<file path="src/rtl/laser_pkg.sv">
// Shared constants, FSM state encoding and coordinate helper for the LASER point feeder.
package laser_pkg;
    localparam int NPTS      = 40;
    localparam int RADIUS_SQ = 16;
    localparam int CW        = 4;
    localparam int TIMEOUT   = 4096;
    localparam int IDXW      = 6;
    localparam int TMOW      = 12;

    typedef enum logic [2:0] {
        S_IDLE,
        S_ARM,
        S_SEND,
        S_WAIT_LO,
        S_WAIT_HI,
        S_SCORE,
        S_REPORT
    } state_t;

    // Unsigned absolute difference of two coordinates, via a signed intermediate.
    function automatic logic [CW-1:0] abs_diff(input logic [CW-1:0] a, input logic [CW-1:0] b);
        logic signed [CW:0] d;
        d = $signed({1'b0, a}) - $signed({1'b0, b});
        return (d < 0) ? CW'(-d) : CW'(d);
    endfunction
endpackage

</file>
<file path="src/rtl/laser_in_circle.sv">
// Combinational test: is point (px,py) within RADIUS of centre (cx,cy).
module laser_in_circle
    import laser_pkg::*;
(
    input  logic [CW-1:0] px_i,
    input  logic [CW-1:0] py_i,
    input  logic [CW-1:0] cx_i,
    input  logic [CW-1:0] cy_i,
    output logic          hit_o
);
    localparam logic [2*CW:0] R_SQ = (2*CW+1)'(RADIUS_SQ);

    logic [CW-1:0]   dx, dy;
    logic [2*CW-1:0] dx2, dy2;
    logic [2*CW:0]   dist2;

    assign dx    = abs_diff(px_i, cx_i);
    assign dy    = abs_diff(py_i, cy_i);
    assign dx2   = {{CW{1'b0}}, dx} * {{CW{1'b0}}, dx};
    assign dy2   = {{CW{1'b0}}, dy} * {{CW{1'b0}}, dy};
    assign dist2 = {1'b0, dx2} + {1'b0, dy2};
    assign hit_o = (dist2 <= R_SQ);
endmodule

</file>
<file path="src/rtl/laser_point_feeder.sv">
// Buffers a job of points from the host, streams it to LASER, captures the returned
// circle centres and reports how many points fall inside either circle.
module laser_point_feeder
    import laser_pkg::*;
(
    input  logic          CLK,
    input  logic          RST_N,
    input  logic          LD_VALID,
    input  logic [CW-1:0] LD_X,
    input  logic [CW-1:0] LD_Y,
    output logic          LD_READY,
    input  logic          LD_CLR,
    input  logic          START,
    output logic [CW-1:0] X,
    output logic [CW-1:0] Y,
    input  logic          DONE,
    input  logic [CW-1:0] C1X,
    input  logic [CW-1:0] C1Y,
    input  logic [CW-1:0] C2X,
    input  logic [CW-1:0] C2Y,
    output logic          BUSY,
    output logic [5:0]    SCORE,
    output logic          SCORE_VALID,
    output logic          ERR
);
    localparam logic [IDXW-1:0] FULL     = IDXW'(NPTS);
    localparam logic [IDXW-1:0] LAST     = IDXW'(NPTS - 1);
    localparam logic [TMOW-1:0] TMO_LAST = TMOW'(TIMEOUT - 1);

    state_t          state_q;
    logic [IDXW-1:0] wr_ptr_q, idx_q, idx_d;
    logic [TMOW-1:0] tmo_q;
    logic [5:0]      cnt_q, cnt_d;
    logic [CW-1:0]   c1x_q, c1y_q, c2x_q, c2y_q;
    logic [2*CW-1:0] buf_q [NPTS];
    logic [2*CW-1:0] pt;
    logic            full, wr_en, hit1, hit2;

    assign full     = (wr_ptr_q == FULL);
    assign LD_READY = (state_q == S_IDLE) && !full;
    assign wr_en    = LD_VALID && LD_READY && !LD_CLR;
    assign idx_d    = idx_q + 1'b1;
    assign pt       = buf_q[idx_q];
    assign cnt_d    = cnt_q + {5'd0, hit1 | hit2};

    laser_in_circle u_c1 (.px_i(pt[2*CW-1:CW]), .py_i(pt[CW-1:0]), .cx_i(c1x_q), .cy_i(c1y_q), .hit_o(hit1));
    laser_in_circle u_c2 (.px_i(pt[2*CW-1:CW]), .py_i(pt[CW-1:0]), .cx_i(c2x_q), .cy_i(c2y_q), .hit_o(hit2));

    // Point storage carries no reset; contents are only meaningful once loaded.
    always_ff @(posedge CLK) begin
        if (wr_en) buf_q[wr_ptr_q] <= {LD_X, LD_Y};
    end

    always_ff @(posedge CLK or negedge RST_N) begin
        if (!RST_N) begin
            state_q     <= S_IDLE;
            wr_ptr_q    <= '0;
            idx_q       <= '0;
            tmo_q       <= '0;
            cnt_q       <= '0;
            c1x_q       <= '0;
            c1y_q       <= '0;
            c2x_q       <= '0;
            c2y_q       <= '0;
            X           <= '0;
            Y           <= '0;
            BUSY        <= 1'b0;
            SCORE       <= '0;
            SCORE_VALID <= 1'b0;
            ERR         <= 1'b0;
        end else begin
            SCORE_VALID <= 1'b0;
            case (state_q)
                S_IDLE: begin
                    if (LD_CLR)     wr_ptr_q <= '0;
                    else if (wr_en) wr_ptr_q <= wr_ptr_q + 1'b1;
                    if (START && full) begin
                        state_q <= S_ARM;
                        BUSY    <= 1'b1;
                        ERR     <= 1'b0;
                    end
                end
                S_ARM: begin
                    if (DONE) begin
                        state_q <= S_SEND;
                        idx_q   <= '0;
                        {X, Y}  <= buf_q[0];
                    end
                end
                // X/Y are pre-loaded one cycle ahead so buf[k] is on the pins during SEND cycle k.
                S_SEND: begin
                    if (idx_q == LAST) begin
                        state_q <= S_WAIT_LO;
                        {X, Y}  <= '0;
                        tmo_q   <= '0;
                    end else begin
                        idx_q  <= idx_d;
                        {X, Y} <= buf_q[idx_d];
                    end
                end
                S_WAIT_LO, S_WAIT_HI: begin
                    tmo_q <= tmo_q + 1'b1;
                    if (state_q == S_WAIT_LO && !DONE) begin
                        state_q <= S_WAIT_HI;
                    end else if (state_q == S_WAIT_HI && DONE) begin
                        c1x_q   <= C1X;
                        c1y_q   <= C1Y;
                        c2x_q   <= C2X;
                        c2y_q   <= C2Y;
                        idx_q   <= '0;
                        cnt_q   <= '0;
                        state_q <= S_SCORE;
                    end else if (tmo_q == TMO_LAST) begin
                        ERR         <= 1'b1;
                        SCORE       <= '0;
                        SCORE_VALID <= 1'b1;
                        BUSY        <= 1'b0;
                        state_q     <= S_IDLE;
                    end
                end
                S_SCORE: begin
                    cnt_q <= cnt_d;
                    if (idx_q == LAST) state_q <= S_REPORT;
                    else               idx_q   <= idx_d;
                end
                S_REPORT: begin
                    SCORE       <= cnt_q;
                    SCORE_VALID <= 1'b1;
                    BUSY        <= 1'b0;
                    state_q     <= S_IDLE;
                end
                default: state_q <= S_IDLE;
            endcase
        end
    end
endmodule
</file>
<file path="config.mk">
export PLATFORM = asap7
export DESIGN_NAME = laser_point_feeder
export DESIGN_NICKNAME = d
export VERILOG_FILES = /design/src/rtl/laser_pkg.sv /design/src/rtl/laser_in_circle.sv /design/src/rtl/laser_point_feeder.sv
export SDC_FILE = /design/constraint.sdc
export NUM_CORES = 1
export LEC_CHECK = 0
export BUFFER_PORTS_ARGS = -buffer_cell BUFx2_ASAP7_75t_R
export CAP_MARGIN = 30
export CORE_MARGIN = 3
export CORE_UTILIZATION = 30
export CORNER = TC
export CTS_CLUSTER_DIAMETER = 10
export DETAILED_ROUTE_END_ITERATION = 16
export PLACE_DENSITY_LB_ADDON = 0.1
export SYNTH_ARGS = -nofsm -noshare
export SYNTH_HDL_FRONTEND = slang
export SYNTH_SLANG_ARGS = --single-unit
</file>
<file path="constraint.sdc">
# times in ps, capacitances in fF
create_clock -name CLK -period 1500 [get_ports CLK]
set_input_delay 300 -clock CLK [delete_from_list [all_inputs] [get_ports CLK]]
set_output_delay 300 -clock CLK [all_outputs]
set_load 10 [all_outputs]
</file>
==> After elaboration in Yosys (flattened, before gate mapping) <==
Memory sizes are Yosys's and may differ from the RTL's.
Cells that the tools add are included.
{ "op_classes": {"addsub": 14, "n_mux": 48, "n_eq_ne": 19, "n_bitwise": 2, "magnitude_cmp": 6, "n_mul": 4, "reduce_logical": 30} }
{ "ops": {"columns": ["op", "count"], "rows": [
  ["6-bit 2-to-1 mux", 9],
  ["4-bit by 4-bit multiplier with 8-bit output", 4],
  ["4-bit 2-to-1 mux", 8],
  ["12-bit case mux with 2 select lines", 1],
  ["6-bit case mux with 2 select lines", 2],
  ["3-bit 2-to-1 mux", 7],
  ["5-bit by 1-bit less-than comparator with 1-bit output, second input constant", 4],
  ["5-bit AND reduction", 4],
  ["4-bit by 4-bit subtractor with 5-bit output", 4],
  ["8-bit by 8-bit adder with 9-bit output", 2],
  ["9-bit by 5-bit less-or-equal comparator with 1-bit output, second input constant", 2],
  ["6-bit case mux with 3 select lines", 1],
  ["2-bit != test, second input constant", 8],
  ["4-bit negation", 4],
  ["4-bit case mux with 2 select lines", 2],
  ["3-bit case mux with 5 select lines", 1],
  ["1-bit 2-to-1 mux", 13],
  ["12-bit by 1-bit adder with 12-bit output, second input constant", 1],
  ["6-bit by 1-bit adder with 6-bit output, second input constant", 2],
  ["12-bit == test, second input constant", 1],
  ["6-bit == test, second input constant", 2],
  ["12-bit 2-to-1 mux", 1],
  ["2-bit nonzero test", 6],
  ["3-bit == test, second input constant", 3],
  ["17 further kinds", 31]
]} }
{ "word_totals": {"n_memories": 1, "word_cells": 139, "mem_bits_rw": 320, "in_bits": 30, "out_inout_bits": 18, "reg_bits": 66} }
{ "memory_table": {"columns": ["name", "depth", "word_bits", "read_ports", "rd_clocked_by_memory_dff", "write_ports", "line", "source"], "rows": [
  ["buf_q", 40, 8, 3, 0, 1, "laser_point_feeder.sv:35", "logic [2*CW-1:0] buf_q [NPTS];"]
]} }

==> Longest topological paths before layout <==
Gate-level depths: netlist of the first run.
An unclocked memory read counts as a cell.
{ "logic_depth": {"depth_word": 10, "depth_mapped": 33, "ltp_nobuf": 30} }

==> Cells and area by module <==
From an unflattened synthesis of the first run, not the netlist that was laid out.
{ "hier_totals": {"cells_unflattened": 2799, "hier_area_um2": 341.639} }
{ "by_module_without_submodules": {"columns": ["module", "area_each_um2", "seq_area_each_um2", "cells_per_inst", "instances"], "rows": [
  ["laser_point_feeder", 314.286, 118.331, 2563, 1],
  ["laser_in_circle", 13.676, 0.000, 118, 2]
]} }

==> Worst setup path after synthesis of the first run <==
Ideal clock, no wire load.
{ "synth_path": {"path_type": "register to register", "start": "register idx_q[1]", "end": "register cnt_q[3]", "path_slack_ps": 393.0, "stages_incl_launch_ff": 31, "required_time_ps": 1481.4, "arrival_ps": 1088.4, "synth_period_minus_slack_ps": 1107.0, "setup_ps": 18.6, "n_path_buf": 5, "cell_sequence": "DFFASRHQNx1 BUFx12f BUFx12f BUFx3 BUFx2 OA211x2 OR3x1 OAI21x1 NOR2x1 AO21x1 FAx1 FAx1 INVx1 AOI211x1 XOR2x2 AND2x2 FAx1 INVx1 MAJx2 AND2x2 FAx1 FAx1 XNOR2x2 INVx1 AND3x1 OA21x2 OR5x1 OAI21x1 BUFx6f AND3x1 OR2x2"} }
{ "synth_via": {"elab_chain_cells": 10, "elab_cells_between_ends": 28, "cone_classes": "11 x add/sub; 4 x mul; 6 x order compare; 5 x mux; 1 x bitwise; 1 x memory"} }
{ "synth_lines": {"columns": ["item", "line", "source"], "rows": [
  ["start, declared", "laser_point_feeder.sv:31", "logic [IDXW-1:0] wr_ptr_q, idx_q, idx_d;"],
  ["start signal, assigned", "laser_point_feeder.sv:97", "idx_q <= idx_d;"],
  ["start signal, assigned", "laser_point_feeder.sv:124", "else idx_q <= idx_d;"],
  ["memory read 40 x 8 bit *", null, null],
  ["4-bit by 4-bit subtractor with 5-bit output", "laser_pkg.sv:23", "d = $signed({1'b0, a}) - $signed({1'b0, b});"],
  ["4-bit negation / 5-bit by 1-bit less-than comparator with 1-bit output (equally long branches)", "laser_pkg.sv:24", "return (d < 0) ? CW'(-d) : CW'(d);"],
  ["4-bit 2-to-1 mux", "laser_pkg.sv:24", null],
  ["4-bit by 4-bit multiplier with 8-bit output (on tied branches)", "laser_in_circle.sv:19, laser_in_circle.sv:20", null],
  ["8-bit by 8-bit adder with 9-bit output", "laser_in_circle.sv:21", "assign dist2 = {1'b0, dx2} + {1'b0, dy2};"],
  ["9-bit by 5-bit less-or-equal comparator with 1-bit output", "laser_in_circle.sv:22", "assign hit_o = (dist2 <= R_SQ);"],
  ["1-bit bitwise OR *", "laser_point_feeder.sv:44", "assign cnt_d = cnt_q + {5'd0, hit1 | hit2};"],
  ["6-bit by 1-bit adder with 6-bit output *", "laser_point_feeder.sv:44", null],
  ["6-bit case mux with 2 select lines *", "laser_point_feeder.sv:73", "case (state_q)"],
  ["end signal, assigned", "laser_point_feeder.sv:122", "cnt_q <= cnt_d;"],
  ["end, declared", "laser_point_feeder.sv:33", "logic [5:0] cnt_q, cnt_d;"]
]} }
Mark *: on every way between the ends. The rest lies on a longest branch, timed or not.
A chain may end at the register's enable or synchronous reset.

==> Final worst setup path of the first run <==
{ "layout_path": {"start": "register idx_q[1]", "end": "register cnt_q[2]"} }
Same word-level chain as after synthesis.

==> results of run 1 <==
==> stage by stage <==
stage                     setup slack, ps  instances  hold WS (ps)  instance area [um2]  utilization, %
final                               86.40       2984         57.17                352.0           32.08
after floorplan                     393.0       2760         55.83                336.4               -
after CTS                           164.6       2982         57.72                351.2           32.00
after global placement              191.8       2924         57.79                334.1           30.44
after detailed placement            170.2       2926         57.73                334.7           30.50
after global routing                59.11       2984         58.40                352.0           32.08
==> placed cells by master (no fill, tap or decap), types with 16 or more instances in the layout <==
cell	count
AND2x2_ASAP7_75t_R	162
AND3x1_ASAP7_75t_R	61
AND4x1_ASAP7_75t_R	17
AO21x1_ASAP7_75t_R	461
AO221x1_ASAP7_75t_R	22
AOI21x1_ASAP7_75t_R	35
BUFx16f_ASAP7_75t_R	30
BUFx2_ASAP7_75t_R	50
DFFASRHQNx1_ASAP7_75t_R	66
DFFHQNx1_ASAP7_75t_R	320
FAx1_ASAP7_75t_R	22
INVx1_ASAP7_75t_R	182
NAND2x1_ASAP7_75t_R	222
NOR2x1_ASAP7_75t_R	309
OA211x2_ASAP7_75t_R	156
OA21x2_ASAP7_75t_R	123
OAI21x1_ASAP7_75t_R	31
OAI22x1_ASAP7_75t_R	28
OR2x2_ASAP7_75t_R	39
OR3x1_ASAP7_75t_R	82
OR4x1_ASAP7_75t_R	16
TIEHIx1_ASAP7_75t_R	66
XNOR2x2_ASAP7_75t_R	41
==> sequential cells by signal, indices dropped and copies added, names as in the netlist <==
signal,cells
X,4
BUSY,1
ERR,1
buf_q,320
tmo_q,12
idx_q,6
c1x_q,4
SCORE_VALID,1
c2x_q,4
c1y_q,4
wr_ptr_q,6
c2y_q,4
SCORE,6
cnt_q,6
state_q,3
Y,4
==> final cells by class <==
class                      instances  area (um2)  area share [%]
sequential                       386       118.3           33.61
timing repair buffer              70       6.955           1.975
inverter                         185       8.194           2.328
clock buffer                      39       11.36           3.226
tap                              306       8.923           2.535
tie                               66       2.887          0.8200
clock inverter                    17       5.088           1.445
multi-input combinational       1915       190.3           54.06
==> cell families (layout without fill, tap and decap cells) <==
| family | after synthesis | after routing |
|---|---|---|
| simple gates | 926 | 926 |
| compound gates | 907 | 907 |
| buf+inv | 393 | 311 |
| flops | 386 | 386 |
| xor+xnor | 55 | 55 |
| fa+ha+maj | 27 | 27 |
| other cells | 1 | 66 |
==> synth_stat cells (7+ instances only) <==
cell type                instances  area (um2)
AO221x1_ASAP7_75t_R             22       3.208
AOI21x1_ASAP7_75t_R             35       4.082
XOR2x2_ASAP7_75t_R              14       2.245
XNOR2x2_ASAP7_75t_R             41       6.576
OAI22x1_ASAP7_75t_R             28       4.082
BUFx2_ASAP7_75t_R              176       12.83
OA211x2_ASAP7_75t_R            156       18.20
OAI21x1_ASAP7_75t_R             31       3.616
NOR2x1_ASAP7_75t_R             309       27.03
OR2x2_ASAP7_75t_R               39       3.412
DFFHQNx1_ASAP7_75t_R           320       93.31
AOI211x1_ASAP7_75t_R            12       2.100
AND2x2_ASAP7_75t_R             162       14.17
FAx1_ASAP7_75t_R                22       4.491
INVx1_ASAP7_75t_R              182       7.961
OA22x2_ASAP7_75t_R               7       1.021
AND3x1_ASAP7_75t_R              61       5.336
NAND2x1_ASAP7_75t_R            222       19.42
OR4x1_ASAP7_75t_R               16       1.633
AO32x1_ASAP7_75t_R               8      0.9331
AO21x1_ASAP7_75t_R             461       40.33
AND4x1_ASAP7_75t_R              17       1.735
OA222x2_ASAP7_75t_R             11       1.925
BUFx3_ASAP7_75t_R               19       1.662
DFFASRHQNx1_ASAP7_75t_R         66       25.02
OA21x2_ASAP7_75t_R             123       12.55
OR3x1_ASAP7_75t_R               82       7.173
==> critical path: cells and delay by family (launching register included) <==
family,cells,cell delay [ps]
buf+inv,6,203
fa+ha+maj,6,407
flops,1,77
simple gates,10,324
compound gates,6,167
xor+xnor,2,96
==> routing by layer <==
layer,up-vias,routed length (um)
M7,-,3
M6,2,0
M5,4,188
M4,97,656
M3,1083,4755
M2,13950,4348
M1,8990,-
==> final timing paths <==
kind / startpoint / endpoint / cells after the start
max in group asynchronous: RST_N / tmo_q[1] / 4
min in group asynchronous: RST_N / cnt_q[3] / 2
worst min register to register: SCORE[4] / SCORE[4] / 1
worst min-delay path: SCORE[4] / SCORE[4] / 1
worst max register to register: idx_q[1] / cnt_q[2] / 30
worst max-delay path: idx_q[1] / cnt_q[2] / 30
==> metrics.txt, run 1 <==
worst setup path category reg -> reg; arrival time of data at the critical path endpoint 1499 ps; total routing usage reported by global routing 7.362%; sequential cell area fraction in the yosys report 35.47%; Clock Tree Buf Depth 3; maximum number of pins on one net before global-route repair 185; number of instances resized during post-cts repair 0; worst setup skew after layout 14.12 ps; placeable core area 1097 um2; mapped cell area 333.6 um2; sort of element at the end of the critical path flip-flop; RSZ-0062 raised after global routing no; ys async rst share 17.10%; Synth Flop Type DFFHQNx1_ASAP7_75t_R; post-CTS setup repair buffer count 0; fraction of final layout cells with drive strength greater than 1 25.88%; overall die area 1548 um2; post-DP HPWL 6.843 mm; final routed wirelength across all metal layers 9.953 mm; number of global-route vias before repair 20,850; setup violators final 0; routed length per placed instance 3.335 um; IO Port Bufs 47; Max transition margin 28.23%; starting density of the core 30.40%; simple-gate share of the synthesized area 24.69%; per-cell via count in the routed design 8.084; Critical Path Start Type flip-flop; placement row count 122; global routing M3 resource utilization 14.85%; cts bufs inserted 30; xor-xnor portion of the synthesized cell area 2.644%; largest stage delay on the critical path 117 ps; number of max-cap violations 0; timing-limited maximum frequency 707.4 MHz; clock tree root buffer cell BUFx8_ASAP7_75t_R; endpoints failing hold 0; Worst Path Required 1585 ps; Register-to-Register Setup Slack 86 ps; final worst path period need 1414 ps; Fill cells 5,103; residual antenna-violating net count after detailed routing 0; library cell contributing the largest single delay on the critical path FAx1_ASAP7_75t_R; remaining global-route overflow 0; final period utilization 94.24%; last weighted congestion value of the routability-driven placer 0.5800; number of diodes 0; largest fanout on the critical path 106; most prevalent standard cell on the critical path FAx1_ASAP7_75t_R; synthesis-to-finish area growth 5.529%; main combinational cell family by area after synthesis compound AO/OA/AOI/OAI gates; status finished, final reports clean; post-synthesis cell type count 47; die outline width 39.35 um; GR Layer Usage M4 1.553%; remaining routing DRC violations 0; M2 Resource Use GR 18.11%; Total Neg Setup Slack 0 ps; routed via count 24,120; Starting DRT DRC Count 643; most heavily used metal layer in global routing M2; clock slew at reported path FFs 16 ps; Max H-tree Level 1; register bit total from synthesis 386; number of iterations in the first detailed-routing pass 4; nets@finish 2,706; insertion delay to the later sink of the worst-skew pair 107 ps; Synth Area per Inst 0.1238 um2; CTS tree built; first-pass GRT wire length 14.08 mm; number of sinks handled by clock tree synthesis 386; number of max-slew violations in the final report 0; number of hold buffers added after CTS 0; area share of fa/ha/maj cells after synthesis 1.543%; Worst-Margin Slew 229.7 ps; number of cells produced by synthesis 2,695; count of synthesis-stage warnings from yosys 1; die outline height 39.35 um; post-synthesis compound-gate area fraction 28.17%; worst hold path type reg -> reg; boundary pin count 48
Power of run 1 is left out: the tool's default activity adds up to more than one toggle a clock period on the data nets, which glitch-free logic cannot reach.
==> run 2, diff against run 1 <==
--- a/config.mk
+++ b/config.mk
@@ -10,6 +10,7 @@
 export CORE_MARGIN = 3
 export CORE_UTILIZATION = 30
 export CORNER = TC
+export CTS_BUF_LIST = BUFx2_ASAP7_75t_R BUFx4_ASAP7_75t_R BUFx8_ASAP7_75t_R
 export CTS_CLUSTER_DIAMETER = 10
 export DETAILED_ROUTE_END_ITERATION = 16
 export PLACE_DENSITY_LB_ADDON = 0.1
==> run 2 against run 1 <==
  * Clock skew shrank 6.9 ps
  * First-iteration DRC count grew 8.9%
  * Worst hold slack gained 0.15 ps
  * Critical endpoint unchanged
==> metrics.txt, run 2 (synthesis gave the netlist of run 1 again) <==
status finished, final reports clean; Worst Path Required 1575 ps (-10 ps); clock tree root buffer cell BUFx8_ASAP7_75t_R; number of flip-flops under the largest register name 320 (unchanged); final routed wirelength across all metal layers 10.03 mm (+0.73%); nets@finish 2,728 (+0.81%); placement row count 122 (unchanged); Critical Path Start Type flip-flop; worst setup skew after layout 7.244 ps (-6.872 ps); maximum number of pins on one net before global-route repair 185 (unchanged); Final Instance Count excl. Fillers 3,024 (+1.3%); residual antenna-violating net count after detailed routing 0 (unchanged); remaining routing DRC violations 0 (unchanged); M3 routed wirelength 4.736 mm (-0.40%); number of global-route vias before repair 21,020 (+0.81%); final period utilization 93.72% (-0.52 points); worst setup path category reg -> reg; library cell contributing the largest single delay on the critical path FAx1_ASAP7_75t_R; number of diodes 0 (unchanged); M4 routed wirelength 695 um (+5.9%); placeable core area 1097 um2 (unchanged); endpoints failing hold 0 (unchanged); starting density of the core 30.40% (unchanged); arrival time of data at the critical path endpoint 1480 ps (-18 ps); die outline width 39.35 um (unchanged); setup violators final 0 (unchanged); number of hold buffers added after CTS 0 (unchanged); post-DP HPWL 6.843 mm (unchanged); number of iterations in the first detailed-routing pass 4 (unchanged); Register-to-Register Setup Slack 94 ps (+8 ps); timing-limited maximum frequency 711.3 MHz (+0.55%); CTS tree built; clock slew at reported path FFs 15 ps (about the same); final worst path period need 1406 ps (-7.765 ps); number of max-cap violations 0 (unchanged); IO Port Bufs 47 (unchanged); total routing usage reported by global routing 7.451% (+0.089 points); M2 routed wirelength after detailed routing 4.365 mm (+0.39%); most frequent cells in the layout 461 x AO21x1_ASAP7_75t_R, 320 x DFFHQNx1_ASAP7_75t_R, 309 x NOR2x1_ASAP7_75t_R, 222 x NAND2x1_ASAP7_75t_R, 182 x INVx1_ASAP7_75t_R; number of max-slew violations in the final report 0 (unchanged); routed via count 24,480 (+1.5%); post-CTS setup repair buffer count 0 (unchanged); per-cell via count in the routed design 8.096 (+0.15%); Top Layer Used M6; minimum hold slack 57.32 ps (+0.1523 ps); registers with the highest flip-flop counts buf_q x320, tmo_q x12; overall die area 1548 um2 (unchanged); placed insts 2,926 (unchanged); Total Neg Setup Slack 0 ps (unchanged); largest fanout on the critical path 106 (unchanged); fraction of final layout cells with drive strength greater than 1 26.97% (+1.1 points); insertion delay to the later sink of the worst-skew pair 93 ps (-14 ps); register containing the most flip-flops in the final layout buf_q; number of instances resized during post-cts repair 0 (unchanged); RSZ-0062 raised after global routing no; cts bufs inserted 52 (+73%); routed length per placed instance 3.315 um (-0.60%); sort of element at the end of the critical path flip-flop; core utilization of the finished layout 31.82% (-0.26 points); Starting DRT DRC Count 700 (+8.9%); most prevalent standard cell on the critical path FAx1_ASAP7_75t_R; leading cell type in the layout, fill and taps excluded AO21x1_ASAP7_75t_R; largest stage delay on the critical path 117 ps (about the same); worst hold path type reg -> reg; remaining global-route overflow 0 (unchanged); last weighted congestion value of the routability-driven placer 0.5800 (unchanged); Max H-tree Level 2 (+1); die outline height 39.35 um (unchanged); boundary pin count 48 (unchanged); synthesis-to-finish area growth 4.667%; number of sinks handled by clock tree synthesis 386 (unchanged); Clock Tree Buf Depth 3 (unchanged); first-pass GRT wire length 14.17 mm (+0.61%); Max transition margin 29.08% (+0.85 points); Worst-Margin Slew 227.0 ps (-2.715 ps)
run 2: critical path, delay by kind of cell, from the launching register on:
family | cells | cell delay [ps]
adder cells (fa/ha/maj) | 6 | 406
AND/OR/NAND/NOR | 10 | 323
buffers and inverters | 6 | 202
AO/OA/AOI/OAI | 6 | 168
XOR/XNOR | 2 | 96
flip-flops | 1 | 77
run 2: per-layer routing:
metal / track usage, % / vias up
M1: - / 9052
M7: 0 / -
M6: 0 / 0
M3: 14.77 / 1105
M2: 18.19 / 14200
M5: 1.358 / 3
M4: 1.735 / 124
run 2: stage by stage:
| step | instance area (um2) | worst slack, ps |
|---|---|---|
| 5_1_grt | 349.2 | 55.07 |
| 2_1_floorplan | 336.4 | 393.0 |
| 3_5_place_dp | 334.7 | 170.2 |
| 4_1_cts | 348.3 | 168.9 |
| 3_3_place_gp | 334.1 | 191.8 |
| 6_report | 349.2 | 94.17 |
run 2: area by class of cell:
cell class / count / area, um2
Multi-Input combinational cell: 1915 / 190.3
Tap cell: 306 / 8.923
Tie cell: 66 / 2.887
Inverter: 185 / 8.194
Timing Repair Buffer: 70 / 6.955
Clock buffer: 80 / 12.47
Clock inverter: 16 / 1.108
Sequential cell: 386 / 118.3
Fill cell: 5165 / 748.3
run 2: worst paths after layout:
check | start | end | cells past startpoint
max in group asynchronous | RST_N | Y[0] | 4
worst max register to register | idx_q[1] | cnt_q[2] | 30
worst max-delay path | idx_q[1] | cnt_q[2] | 30
min in group asynchronous | RST_N | SCORE[3] | 2
worst min-delay path | SCORE[4] | SCORE[4] | 1
worst min register to register | SCORE[4] | SCORE[4] | 1
Power of run 2 is left out for the same reason.
